===== config.mk =====
export PLATFORM = asap7
export DESIGN_NAME = fifo_tx_sched
export DESIGN_NICKNAME = d
export VERILOG_FILES = /design/src/rtl/fifo_sched_pkg.sv /design/src/rtl/rr_arb2.sv /design/src/rtl/fifo_tx_sched.sv
export SDC_FILE = /design/constraint.sdc
export NUM_CORES = 1
export LEC_CHECK = 0
export ABC_AREA = 1
export BUFFER_PORTS_ARGS = -buffer_cell BUFx2_ASAP7_75t_R
export CORE_ASPECT_RATIO = 0.75
export CORE_MARGIN = 2
export CORE_UTILIZATION = 40
export CORNER = TC
export CTS_CLUSTER_SIZE = 28
export DETAILED_ROUTE_END_ITERATION = 8
export HOLD_SLACK_MARGIN = 15.0
export PLACE_DENSITY_LB_ADDON = 0.05
export SYNTH_ARGS = -nofsm -noshare
export SYNTH_HDL_FRONTEND = slang
export SYNTH_HIERARCHICAL = 1
export SYNTH_MINIMUM_KEEP_SIZE = 0
export SYNTH_SLANG_ARGS = --single-unit

===== constraint.sdc =====
# times in ps, capacitances in fF
create_clock -name clk -period 524 [get_ports clk]
set_input_delay 26.2 -clock clk [delete_from_list [all_inputs] [get_ports clk]]
set_output_delay 26.2 -clock clk [all_outputs]
set_load 1 [all_outputs]

===== src/rtl/fifo_sched_pkg.sv =====
// Shared types and constants for the FIFO-fed transmit scheduler.
package fifo_sched_pkg;

  localparam int DATA_W    = 8;
  localparam int DEPTH_DEF = 16;
  localparam int LEVEL_W   = 5;
  localparam int GAP_W     = 4;

  typedef enum logic [1:0] {
    ST_IDLE = 2'd0,
    ST_SEND = 2'd1,
    ST_WAIT = 2'd2,
    ST_GAP  = 2'd3
  } state_t;

endpackage


===== src/rtl/rr_arb2.sv =====
// Two-way round-robin arbiter; bit 0 is requester A, bit 1 is requester B.
module rr_arb2 (
  input  logic       clk,
  input  logic       rst,
  input  logic [1:0] req,
  output logic [1:0] gnt
);

  // Set when B holds priority for the next contested cycle.
  logic prio_b_q;
  logic prio_b_d;

  always_comb begin
    gnt      = 2'b00;
    prio_b_d = prio_b_q;
    if (req[0] && (!req[1] || !prio_b_q)) begin
      gnt[0] = 1'b1;
    end else if (req[1]) begin
      gnt[1] = 1'b1;
    end
    if (gnt[0]) begin
      prio_b_d = 1'b1;
    end else if (gnt[1]) begin
      prio_b_d = 1'b0;
    end
  end

  always_ff @(posedge clk) begin
    if (!rst) begin
      prio_b_q <= 1'b0;
    end else begin
      prio_b_q <= prio_b_d;
    end
  end

endmodule


===== src/rtl/fifo_tx_sched.sv =====
// Arbitrates two byte requesters into an external FIFO and paces FIFO bytes
// out to a transmitter with a fixed idle gap after each byte.
module fifo_tx_sched
  import fifo_sched_pkg::*;
#(
  parameter int TX_GAP = 2,
  parameter int DEPTH  = DEPTH_DEF
) (
  input  logic               clk,
  input  logic               rst,
  input  logic               en,
  input  logic               req_a,
  input  logic               req_b,
  input  logic [DATA_W-1:0]  data_a,
  input  logic [DATA_W-1:0]  data_b,
  output logic               gnt_a,
  output logic               gnt_b,
  output logic               fifo_push,
  output logic [DATA_W-1:0]  fifo_din,
  input  logic               fifo_full,
  output logic               fifo_pop,
  input  logic [DATA_W-1:0]  fifo_dout,
  input  logic               tx_ready,
  output logic               tx_start,
  output logic [DATA_W-1:0]  tx_data,
  output logic [LEVEL_W-1:0] level,
  output logic               busy,
  output state_t             dbg_state
);

  localparam logic [LEVEL_W-1:0] LEVEL_MAX = LEVEL_W'(DEPTH);
  localparam logic [GAP_W-1:0]   GAP_LAST  = GAP_W'((TX_GAP > 0) ? TX_GAP - 1 : 0);

  state_t             state_q, state_d;
  logic [LEVEL_W-1:0] level_q, level_d;
  logic [GAP_W-1:0]   gap_cnt_q, gap_cnt_d;
  logic [DATA_W-1:0]  tx_data_q, tx_data_d;
  logic               can_push;
  logic [1:0]         arb_req;
  logic [1:0]         arb_gnt;
  logic               pop;

  // Handshake: req_x/data_x is an offer held by the requester and is consumed
  // only in a cycle where gnt_x is high; fifo_push/fifo_din mirror that grant.
  assign can_push = rst && en && !fifo_full && (level_q < LEVEL_MAX);
  assign arb_req  = can_push ? {req_b, req_a} : 2'b00;

  rr_arb2 u_arb (
    .clk (clk),
    .rst (rst),
    .req (arb_req),
    .gnt (arb_gnt)
  );

  assign gnt_a     = arb_gnt[0];
  assign gnt_b     = arb_gnt[1];
  assign fifo_push = |arb_gnt;
  assign fifo_din  = arb_gnt[1] ? data_b : (arb_gnt[0] ? data_a : '0);

  always_comb begin
    state_d   = state_q;
    gap_cnt_d = gap_cnt_q;
    tx_data_d = tx_data_q;
    pop       = 1'b0;
    unique case (state_q)
      ST_IDLE: begin
        if (rst && en && (level_q != '0) && tx_ready) begin
          pop       = 1'b1;
          tx_data_d = fifo_dout;
          state_d   = ST_SEND;
        end
      end
      ST_SEND: begin
        state_d = ST_WAIT;
      end
      ST_WAIT: begin
        if (tx_ready) begin
          gap_cnt_d = '0;
          state_d   = (TX_GAP > 0) ? ST_GAP : ST_IDLE;
        end
      end
      ST_GAP: begin
        if (gap_cnt_q == GAP_LAST) begin
          gap_cnt_d = '0;
          state_d   = ST_IDLE;
        end else begin
          gap_cnt_d = gap_cnt_q + 1'b1;
        end
      end
      default: begin
        state_d = ST_IDLE;
      end
    endcase
  end

  // Occupancy is tracked here because the FIFO empty flag is unreliable after reset.
  always_comb begin
    level_d = level_q;
    if (fifo_push && !pop && (level_q != LEVEL_MAX)) begin
      level_d = level_q + 1'b1;
    end else if (pop && !fifo_push && (level_q != '0)) begin
      level_d = level_q - 1'b1;
    end
  end

  always_ff @(posedge clk) begin
    if (!rst) begin
      state_q   <= ST_IDLE;
      level_q   <= '0;
      gap_cnt_q <= '0;
      tx_data_q <= '0;
    end else begin
      state_q   <= state_d;
      level_q   <= level_d;
      gap_cnt_q <= gap_cnt_d;
      tx_data_q <= tx_data_d;
    end
  end

  assign fifo_pop  = pop;
  assign tx_start  = (state_q == ST_SEND);
  assign tx_data   = tx_data_q;
  assign level     = level_q;
  assign busy      = (state_q != ST_IDLE);
  assign dbg_state = state_q;

endmodule


[Yosys cells after proc, flatten, opt, wreduce, memory -nomap -nowiden]
Cells that the tools add are included.
Word-level totals
  register bits: 20
  logic and storage cells: 62
  bits of input ports: 31
  output and inout port bits: 29
Operators by class
  muxes and demuxes: 19
  $lt $le $gt $ge: 1
  reductions and logical operators: 26
  add/sub/neg operators: 3
  equal/unequal tests: 8
Operators by type and width (number)
  $mux W8: 2
  $logic_and A1 B1 Y1: 10
  $mux W5: 2
  $mux W2: 4
  $mux W4: 2
  $pmux W2 S4: 1
  $pmux W4 S2: 1
  $reduce_bool A2 Y1: 4
  $mux W1: 7
  $ne A2 B2 Y1 const B: 3
  $add A5 B1 Y5 const B: 1
  $logic_not A1 Y1: 5
  $lt A5 B5 Y1 const B: 1
  $ne A5 B5 Y1 const B: 1
  $reduce_bool A5 Y1: 1
  $sub A5 B1 Y5 const B: 1
  $add A4 B1 Y4 const B: 1
  $eq A2 B2 Y1 const B: 2
  $eq A4 B1 Y1 const B: 1
  $reduce_and A2 Y1: 2
  $reduce_and A3 Y1: 1
  $eq A2 B1 Y1 const B: 1
  $logic_not A2 Y1: 1
  $reduce_or A2 Y1: 1
  $logic_or A1 B1 Y1: 1

[Logic depth before layout (Yosys ltp)]
Gate-level depths: netlist of the first run.
  depth after elaboration: 14
  mapped depth: 16
  gate-level depth less buffers: 14

[Cells and area by module]
The synthesis of the first run kept the hierarchy.
Modules (own cells, without submodules)
  fifo_tx_sched: area an instance 17.554 µm², cells an instance 139, seq. area each 5.540 µm², times used 1
  rr_arb2: area an instance 1.152 µm², cells an instance 9, seq. area each 0.292 µm², times used 1

[Worst setup path before layout of the first run]
Ideal clock, no wire load.
  path type: input -> register
  from: in rst
  to: reg level_q[3] (netlist: level[3])
  required time: 503.7 ps
  slack: 110.5 ps
  arrival: 393.2 ps
  cell stages on the path: 16
  buffers on the path: 3
  setup time: 20.3 ps
  path through: BUFx6f BUFx3 AND5x1 INVx2 OA21x2 BUFx3 NOR2x2 AOI21x1 NAND2x2 FAx1 FAx1 INVx1 OAI21x1 NAND2x1 AND2x2 NOR2x2
On the way
  elaborated cells on any way between the ends: 23
  classes of those cells: mux (7); reduce/logical (16)
RTL lines
  start, declared: RTL line fifo_tx_sched.sv:10  | input logic rst,
  $logic_and A1 B1 Y1 * (3 in a row): RTL line fifo_tx_sched.sv:45  | assign can_push = rst && en && !fifo_full && (level_q < LEVEL_MAX);
  $mux W2 *: RTL line fifo_tx_sched.sv:46  | assign arb_req = can_push ? {req_b, req_a} : 2'b00;
  net arb_req[0]: RTL line fifo_tx_sched.sv:39  | logic [1:0] arb_req;
  $logic_and A1 B1 Y1 *: RTL line rr_arb2.sv:16  | if (req[0] && (!req[1] || !prio_b_q)) begin
  $mux W1 *: RTL line rr_arb2.sv:16
  net gnt_b: RTL line fifo_tx_sched.sv:17  | output logic gnt_b,
  $reduce_or A2 Y1 *: RTL line fifo_tx_sched.sv:57  | assign fifo_push = |arb_gnt;
  $logic_not A1 Y1: RTL line fifo_tx_sched.sv:101  | end else if (pop && !fifo_push && (level_q != '0)) begin
  $logic_and A1 B1 Y1 (2 in a row): RTL line fifo_tx_sched.sv:101
  $reduce_bool A2 Y1 (no source line)
  end signal, assigned: RTL line fifo_tx_sched.sv:114  | level_q <= level_d;
  end, declared: RTL line fifo_tx_sched.sv:35  | logic [LEVEL_W-1:0] level_q, level_d;
The timed path passes the listed nets; every way through them passes the cells marked *.
A chain may end at the register's enable or synchronous reset.

[Worst setup path after layout of the first run]
  from: reg level_q[4] (netlist: level[4])
  to: reg level_q[3] (netlist: level[3])
On the way
  elaborated cells on any way between the ends: 24
  classes of those cells: order compare (1); eq/ne (1); mux (7); reduce/logical (15)
RTL lines (RTL line)
  $lt A5 B5 Y1 *: fifo_tx_sched.sv:45
  $logic_and A1 B1 Y1 *: fifo_tx_sched.sv:45
  $mux W2 *: fifo_tx_sched.sv:46
  net arb_req[0]: fifo_tx_sched.sv:39
  $logic_and A1 B1 Y1 *: rr_arb2.sv:16
  $mux W1: rr_arb2.sv:16
  $reduce_or A2 Y1 *: fifo_tx_sched.sv:57
  $logic_not A1 Y1: fifo_tx_sched.sv:101
  $logic_and A1 B1 Y1 (2 in a row): fifo_tx_sched.sv:101
  $reduce_bool A2 Y1 (no source line)
Marked as above.

==> results of run 1 <==
-- where the power goes --
| part | switching [W] | internal (W) | total [W] | leakage [nW] |
|---|---|---|---|---|
| combinational | 0.0000276 | 0.0000237 | 0.0000513 | 17.4 |
| clock | 0.0000135 | 0.00000940 | 0.0000229 | 0.341 |
| sequential | 0.00000497 | 0.0000523 | 0.0000572 | 4.42 |
| total | 0.0000461 | 0.0000854 | 0.000131 | 22.2 |
-- state kept, by name, summed over array words and instances (netlist names) --
signal          flops
level               5
tx_data             8
dbg_state           2
gap_cnt_q           4
u_arb/prio_b_q      1
-- cell families (layout without fill, tap and decap cells) --
family,count (synthesis),after routing,synth area share [%]
AND/OR/NAND/NOR,38,38,23.7
buffers and inverters,39,102,12.6
AO/OA/AOI/OAI,48,48,29.4
XOR/XNOR,1,1,0.935
flip-flops,20,20,31.2
adder cells (fa/ha/maj),2,2,2.18
-- per-stage QoR --
stage               setup slack, ps  cell area, sq um  hold WS, ps   power, W
floorplan                       110              18.7         28.0  0.0000987
global placement               95.2              23.3         65.2   0.000110
detailed placement             83.5              23.3         67.1   0.000110
CTS                            83.0              24.2         24.4   0.000133
global route                   63.4              24.2         26.7   0.000137
finish                         85.2              24.2         26.0   0.000131
-- worst max path at each step --
| stage | from | end |
|---|---|---|
| 3_5_place_dp | rst | level[3] |
| 3_3_place_gp | rst | level[3] |
| 4_1_cts | level[4] | level[3] |
| 5_1_grt | level[4] | level[3] |
| 6_report | level[4] | level[3] |
| 2_1_floorplan | rst | level[3] |
-- layout make-up --
cell class	count	area [sq um]
Multi-Input combinational cell	89	10.5
Sequential cell	20	5.83
Fill cell	271	20.2
Clock buffer	4	0.335
Inverter	31	1.44
Timing Repair Buffer	67	4.88
Tap cell	42	1.22
-- repair_timing --
item                                   4_1_cts  5_1_grt
endpoints found under the hold margin        8        0
hold buffers                                 8        0
gates resized for setup                      0        0
-- routing by layer --
| metal | share of wire [%] | up-vias |
|---|---|---|
| M1 | - | 598 |
| M2 | 37 | 760 |
| M3 | 43 | 77 |
| M4 | 8.7 | 50 |
| M5 | 11 | 0 |
| M6 | 0 | 0 |
| M7 | 0 | - |
-- worst max-delay path, stage by stage, from the launching register on --
cell      delay [ps]
DFFHQNx1          88
AND5x1            58
INVx2             15
OA21x2            39
NOR2x2            22
AOI21x1           22
NAND2x2           26
FAx1              33
FAx1              41
INVx1             19
OAI21x1           12
NAND2x1           14
AND2x2            25
NOR2x2            10
-- placed cells by master, fill, tap and decap left out, types with 2 or more instances in the layout --
cell      netlist  layout
BUFx2           1      70
FAx1            2       2
INVx2           4       4
AO22x1          8       8
DFFHQNx1       20      20
NOR2x1          7       7
AND3x1          2       2
OA21x2         17      17
AND2x2          2       2
AND5x1          2       2
OAI21x1         7       7
AO21x1          4       4
OA211x2         4       4
INVx1          26      26
AOI21x1         6       6
NAND2x2         6       6
NOR2x2          6       6
NAND2x1         8       8
==> impl_metrics.env, run 1 <==
export IMPL_cts_htree_levels=1
export IMPL_status="finished clean"
export IMPL_drive_gt1_share_pct=54.0
export IMPL_syn_inst=148
export IMPL_hold_end="u_arb/prio_b_q"
export IMPL_busiest_layer="M2"
export IMPL_start_util_pct=42.1
export IMPL_overflow=0
export IMPL_ant_nets=0
export IMPL_grt_max_degree=21
export IMPL_cts_tree="done"
export IMPL_num_vias=1485
export IMPL_dr_wl_m4_um=39
export IMPL_rsz0062_at_grt="no"
export IMPL_cts_setup_buffers=0
export IMPL_wl_um=449
export IMPL_gp_routability_congestion=0.520
export IMPL_clk_latency_ps=47
export IMPL_yosysTopAreaCell="DFFHQNx1"
export IMPL_synth_most_common_cell="INVx1"
export IMPL_hold_viol_final=0
export IMPL_core_area_sq_um=44.4
export IMPL_area_growth_pct=29.5
export IMPL_die_height_um=9.92
export IMPL_worst_pin_slew_ps=147
export IMPL_yosys_top_cells_area="DFFHQNx1 31%, OA21x2 9.3%, INVx1 6.1%, AO22x1 5.6%, NAND2x2 4.7%"
export IMPL_viasPerCell=5.87
export IMPL_clkSlewWorstSetupHoldPaths_ps=32
export IMPL_wl_m3_um=193
export IMPL_fin_cells=253
export IMPL_drc=0
export IMPL_max_vdd_ir_drop_v=0.00179
export IMPL_maxSlewHeadroom_pct=54.0
export IMPL_worstPathRequired_ps=559
export IMPL_holdCritPathClass="in2reg"
export IMPL_endpoint_kind="flip-flop"
export IMPL_skew_ps=4.91
export IMPL_hpwl_um=383
export IMPL_fmax_ghz=2.28
export IMPL_design_die_area_sq_um=118
export IMPL_grt_pass1_vias=1430
export IMPL_setup_viol=0
export IMPL_grt_pass1_wl_um=715
export IMPL_dp_cells=241
export IMPL_rr_endpoint="level[3]"
export IMPL_cts_inserted_buffers=3
export IMPL_crit_fanout=11
export IMPL_r2r_slack_ps=85
export IMPL_cts_root_buf="BUFx2"
export IMPL_crit_path_start_kind="flip-flop"
export IMPL_synthFlopType="DFFHQNx1"
export IMPL_clockBufferDepth=2
export IMPL_utilization_pct=54.6
export IMPL_wl_m2_um=166
export IMPL_min_period_over_period_pct=83.7
export IMPL_fin_nets=245
export IMPL_grt_usage_pct=4.72
export IMPL_grt_use_m3_pct=8.64
export IMPL_place_port_buffers=59
export IMPL_use_m4_pct=2.24
export IMPL_synth_fp_nets=181
export IMPL_yosysWarningCount=33
export IMPL_power_density_mw_per_mm2=5430
export IMPL_routedWlPerCell_um=1.77
export IMPL_postSynthAreaPerCell_sq_um=0.126
export IMPL_diodes=0
export IMPL_grtUsagem2_pct=9.83
export IMPL_syn_cell_area_sq_um=18.7
export IMPL_cap_violations=0
export IMPL_tns_ps=0
export IMPL_ys_seq_area_share_pct=31.2
export IMPL_arrival_ps=474
export IMPL_drt_first_iter_violations=39
export IMPL_synth_cell_type_count=29
export IMPL_yosys_top_cells_count="26 x INVx1, 20 x DFFHQNx1, 17 x OA21x2"
export IMPL_fp_row_count=21
export IMPL_post_route_min_period_ps=439
export IMPL_first_pass_iters=2
export IMPL_synth_top_area_share_pct=31.2
export IMPL_crit_type="reg2reg"
export IMPL_clock_sinks=20
export IMPL_whs_path_depth=3
export IMPL_power_leakage_nw=22.2
export IMPL_maxSlewViolCount=0
export IMPL_synth_async_reset_ratio_pct=0
export IMPL_synth_seq_cells=20
export IMPL_r2r_start="level[4]"
export IMPL_r2r_cells=13
export IMPL_io_pins=60
export IMPL_hp_start="rst"
export IMPL_die_w_um=11.9
Power figures use the tool's default switching activity.
==> inputs of run 2 (changes only) <==
==> constraint.sdc (replaced) <==
# times in ps, capacitances in fF
create_clock -name clk -period 420 [get_ports clk]
set_input_delay 21 -clock clk [delete_from_list [all_inputs] [get_ports clk]]
set_output_delay 21 -clock clk [all_outputs]
set_load 1 [all_outputs]
==> impl_metrics.env, run 2 (same netlist as run 1, synthesis figures left out) <==
export IMPL_max_vdd_ir_drop_v=0.00203
export IMPL_drt_first_iter_violations=34
export IMPL_diodes=0
export IMPL_clkSlewWorstSetupHoldPaths_ps=33
export IMPL_combPwrFrac_pct=40.9
export IMPL_holdCritPathClass="in2reg"
export IMPL_overflow=0
export IMPL_place_area_sq_um=23.6
export IMPL_cts_setup_buffers=0
export IMPL_hold_buffers=9
export IMPL_drc=0
export IMPL_internal_power_w=0.000103
export IMPL_hold_viol_final=0
export IMPL_cts_root_buf="BUFx2"
export IMPL_utilization_pct=55.1
export IMPL_power_density_mw_per_mm2=6580
export IMPL_wl_m2_um=160
export IMPL_drive_gt1_share_pct=54.7
export IMPL_die_height_um=9.92
export IMPL_fmax_ghz=2.51
export IMPL_fp_row_count=21
export IMPL_wl_m3_um=211
export IMPL_core_area_sq_um=44.4
export IMPL_seqPwrFrac_pct=44.1
export IMPL_grt_pass1_vias=1479
export IMPL_final_common_cell="BUFx2"
export IMPL_crit_type="reg2reg"
export IMPL_wl_um=462
export IMPL_tns_ps=0
export IMPL_ant_nets=0
export IMPL_final_cell_mix="71 x BUFx2, 26 x INVx1, 20 x DFFHQNx1"
export IMPL_first_pass_iters=4
export IMPL_post_route_min_period_ps=399
export IMPL_cap_violations=0
export IMPL_grt_usage_pct=4.82
export IMPL_fin_nets=249
export IMPL_cts_htree_levels=1
export IMPL_grt_max_degree=16
export IMPL_cts_inserted_buffers=3
export IMPL_routedWlPerCell_um=1.80
export IMPL_die_w_um=11.9
export IMPL_grt_pass1_wl_um=735
export IMPL_cts_resized=0
export IMPL_fin_ws_ps=21.2
export IMPL_total_power_w=0.000161
export IMPL_maxSlewViolCount=0
export IMPL_power_share_switching_pct=36.0
export IMPL_top_layer="M5"
export IMPL_design_die_area_sq_um=118
export IMPL_worstPathRequired_ps=458
export IMPL_maxSlewHeadroom_pct=78.1
export IMPL_rsz0062_at_grt="no"
export IMPL_dr_wl_m4_um=43
export IMPL_worst_pin_slew_ps=70.1
export IMPL_setup_viol=0
export IMPL_viasPerCell=5.82
export IMPL_start_util_pct=42.1
export IMPL_hpwl_um=402
export IMPL_fin_area_sq_um=24.5
export IMPL_cts_tree="done"
export IMPL_area_growth_pct=30.7
export IMPL_power_frac_clock_pct=15.0
export IMPL_crit_path_start_kind="flip-flop"
export IMPL_num_vias=1489
export IMPL_clock_sinks=20
export IMPL_arrival_ps=436
export IMPL_power_leakage_nw=22.6
export IMPL_endpoint_kind="flip-flop"
export IMPL_io_pins=60
export IMPL_gp_routability_congestion=0.504
export IMPL_crit_fanout=11
export IMPL_place_port_buffers=59
export IMPL_clockBufferDepth=2
export IMPL_min_period_over_period_pct=95.0
export IMPL_num_fill_cells=260
export IMPL_dp_slack_ps=19.4
export IMPL_clk_latency_ps=46
export IMPL_status="finished clean"
export IMPL_p_sw_w=0.0000580
export IMPL_skew_ps=3.72
export IMPL_largest_reg_flops=8
-- run 2: cell count changes in the layout (fill, tap and decap cells not counted), sizes merged --
cell  change
BUF       +3
-- run 2: critical path, cell delays in order (launching register included) --
cell and delay [ps]:
DFFHQNx1 63, AND5x1 47, INVx2 15, OA21x2 39, NOR2x2 22, AOI21x1 22
NAND2x2 25, FAx1 32, FAx1 41, INVx1 20, OAI21x1 12, NAND2x1 14
AND2x2 25, NOR2x2 10
-- run 2: final timing paths --
path / depth (start not counted) / start / to / slack [ps]
hold / removal: 4 / rst / u_arb/prio_b_q / 16
setup / recovery: 13 / level[4] / level[3] / 21
setup reg to reg: 13 / level[4] / level[3] / 21
hold reg to reg: 1 / gap_cnt_q[1] / gap_cnt_q[1] / 65
-- run 2: metal layers --
metal  vias to the layer above  GRT usage, %
M7                           -             0
M6                           0             0
M5                           0          2.48
M4                          46          2.24
M3                          90          9.61
M2                         748          9.29
M1                         605             -
-- run 2: layout make-up --
| cell class | instances | area (sq um) | area share [%] |
|---|---|---|---|
| Clock buffer | 3 | 0.219 | 0.894 |
| Inverter | 31 | 1.44 | 5.90 |
| Tap cell | 42 | 1.22 | 5.01 |
| Sequential cell | 20 | 5.83 | 23.9 |
| Timing Repair Buffer | 71 | 5.22 | 21.3 |
| Multi-Input combinational cell | 89 | 10.5 | 43.0 |
-- run 2: power by group through the flow --
stage	clock network [W]	registers, W	logic (W)
global placement	0	0.0000736	0.0000643
detailed placement	0	0.0000737	0.0000652
CTS	0.0000246	0.0000710	0.0000668
global route	0.0000258	0.0000714	0.0000696
floorplan	0	0.0000723	0.0000508
finish	0.0000242	0.0000710	0.0000659
-- run 2: through the flow --
stage	hold slack, ps	instances
global route	15.8	256
CTS	15.6	256
floorplan	22.8	148
global placement	54.5	244
detailed placement	55.3	244
finish	16.2	256
==> inputs of run 3 (changes only) <==
--- a/config.mk
+++ b/config.mk
@@ -9,12 +9,13 @@
 export BUFFER_PORTS_ARGS = -buffer_cell BUFx2_ASAP7_75t_R
 export CORE_ASPECT_RATIO = 0.75
 export CORE_MARGIN = 2
-export CORE_UTILIZATION = 40
+export CORE_UTILIZATION = 45
 export CORNER = TC
 export CTS_CLUSTER_SIZE = 28
 export DETAILED_ROUTE_END_ITERATION = 8
 export HOLD_SLACK_MARGIN = 15.0
 export PLACE_DENSITY_LB_ADDON = 0.05
+export SLEW_MARGIN = 20
 export SYNTH_ARGS = -nofsm -noshare
 export SYNTH_HDL_FRONTEND = slang
 export SYNTH_HIERARCHICAL = 1
==> impl_metrics.env, run 3 (same netlist as run 1, synthesis figures left out) <==
export IMPL_die_height_um=9.58
export IMPL_fin_ws_ps=17.9
export IMPL_holdCritPathClass="in2reg"
export IMPL_drive_gt1_share_pct=54.9
export IMPL_total_power_w=0.000163
export IMPL_diodes=0
export IMPL_die_w_um=11.4
export IMPL_clk_latency_ps=49
export IMPL_r2r_slack_ps=18
export IMPL_worst_pin_slew_ps=144
export IMPL_viasPerCell=5.97
export IMPL_endpoint_kind="flip-flop"
export IMPL_cts_htree_levels=1
export IMPL_use_m4_pct=2.28
export IMPL_clockBufferDepth=2
export IMPL_num_fill_cells=238
export IMPL_power_leakage_nw=22.6
export IMPL_cts_root_buf="BUFx2"
export IMPL_clock_sinks=20
export IMPL_cts_tree="done"
export IMPL_max_vdd_ir_drop_v=0.00189
export IMPL_r2r_start="level[4]"
export IMPL_place_port_buffers=59
export IMPL_power_density_mw_per_mm2=6670
export IMPL_largest_reg_flops=8
export IMPL_cap_violations=0
export IMPL_tns_ps=0
export IMPL_final_cell_mix="71 x BUFx2, 26 x INVx1, 20 x DFFHQNx1"
export IMPL_maxSlewViolCount=0
export IMPL_crit_path_start_kind="flip-flop"
export IMPL_min_period_over_period_pct=95.7
export IMPL_skew_ps=6.38
export IMPL_drc=0
export IMPL_cp_slowest_cell="DFFHQNx1"
export IMPL_gp_routability_congestion=0.536
export IMPL_routedWlPerCell_um=1.72
export IMPL_hold_end="gap_cnt_q[1]"
export IMPL_grtUsagem2_pct=9.88
export IMPL_arrival_ps=440
export IMPL_hpwl_um=380
export IMPL_crit_path_cell_trace="AND5x1 > INVx2 > OA21x2 > NOR2x2 > AOI21x1 > NAND2x2 > FAx1 > FAx1 > INVx1 > OAI21x1 > NAND2x1 > AND2x2 > NOR2x2"
export IMPL_core_area_sq_um=39.7
export IMPL_slowest_delay_ps=63
export IMPL_drt_first_iter_violations=21
export IMPL_clkSlewWorstSetupHoldPaths_ps=40
export IMPL_crit_type="reg2reg"
export IMPL_fp_row_count=20
export IMPL_hp_start="tx_ready"
export IMPL_overflow=0
export IMPL_whs_path_depth=3
export IMPL_dp_slack_ps=18.4
export IMPL_setup_viol=0
export IMPL_grt_usage_pct=5.02
export IMPL_status="finished clean"
export IMPL_fmax_ghz=2.49
export IMPL_rr_endpoint="level[3]"
export IMPL_first_pass_iters=2
export IMPL_worstPathRequired_ps=458
export IMPL_cts_inserted_buffers=3
export IMPL_grt_pass1_vias=1523
export IMPL_final_common_cell="BUFx2"
export IMPL_grt_pass1_wl_um=729
export IMPL_grt_use_m3_pct=10.2
export IMPL_io_pins=60
export IMPL_ant_nets=0
export IMPL_design_die_area_sq_um=110
export IMPL_r2r_cells=13
export IMPL_busiest_layer="M3"
export IMPL_crit_fanout=11
export IMPL_fin_nets=249
export IMPL_maxSlewHeadroom_pct=55.1
export IMPL_rsz0062_at_grt="no"
export IMPL_num_vias=1523
export IMPL_area_growth_pct=30.8
export IMPL_hold_viol_final=0
export IMPL_post_route_min_period_ps=402
export IMPL_grt_max_degree=13
export IMPL_wl_um=439
export IMPL_start_util_pct=47.2
==> run 3: changes by cell type in the layout (fill, tap and decap cells not counted) <==
cell,previous run,this run
INVx3,1,2
==> run 3: report_power, final <==
part	total [W]	switching [W]	internal (W)
sequential	0.0000708	0.00000567	0.0000652
combinational	0.0000654	0.0000351	0.0000303
clock	0.0000271	0.0000187	0.00000842
==> run 3: stage by stage <==
stage               cells  instance area, sq um  util [%]  hold WS [ps]
floorplan             148                  18.7         -          22.8
global placement      242                  23.5      59.3          62.9
detailed placement    242                  23.5      59.3          63.1
CTS                   255                  24.5      61.7          17.5
global route          255                  24.5      61.7          16.1
finish                255                  24.5      61.7          19.1
==> run 3: timing repair <==
| action | CTS | global route |
|---|---|---|
| endpoints found under the hold margin | 9 | 0 |
| setup buffers | 0 | 0 |
| resized for setup | 0 | 0 |
| hold buffers | 9 | 0 |
==> run 3: final cells by class <==
type | instances | area [sq um] | share of cell area [%]
Multi-Input combinational cell | 89 | 10.5 | 43.0
Sequential cell | 20 | 5.83 | 23.8
Timing Repair Buffer | 71 | 5.22 | 21.3
Inverter | 31 | 1.44 | 5.90
Tap cell | 40 | 1.17 | 4.77
Clock buffer | 3 | 0.219 | 0.894
Clock inverter | 1 | 0.0729 | 0.298
==> run 3: how the worst max path moves through the flow <==
stage	from	to	slack, ps
5_1_grt	level[4]	level[3]	2
3_3_place_gp	level[4]	level[3]	31
4_1_cts	level[4]	level[3]	20
6_report	level[4]	level[3]	18
2_1_floorplan	level[4]	level[3]	8
3_5_place_dp	level[4]	level[3]	18
==> run 3: worst max-delay path, delay by kind of cell, from the launching register on <==
| family | cells | cell delay [ps] |
|---|---|---|
| DFF | 1 | 63 |
| buffers and inverters | 2 | 36 |
| adders and majority gates | 2 | 75 |
| AOI/OAI and AO/OA | 3 | 72 |
| and+or+nand+nor | 6 | 145 |
==> run 3: per-layer routing <==
| metal | part of all wire [%] | routed length [um] |
|---|---|---|
| M5 | 9.3 | 41 |
| M6 | 0 | 0 |
| M3 | 46 | 203 |
| M2 | 36 | 159 |
| M7 | 0 | 0 |
| M4 | 7.7 | 34 |
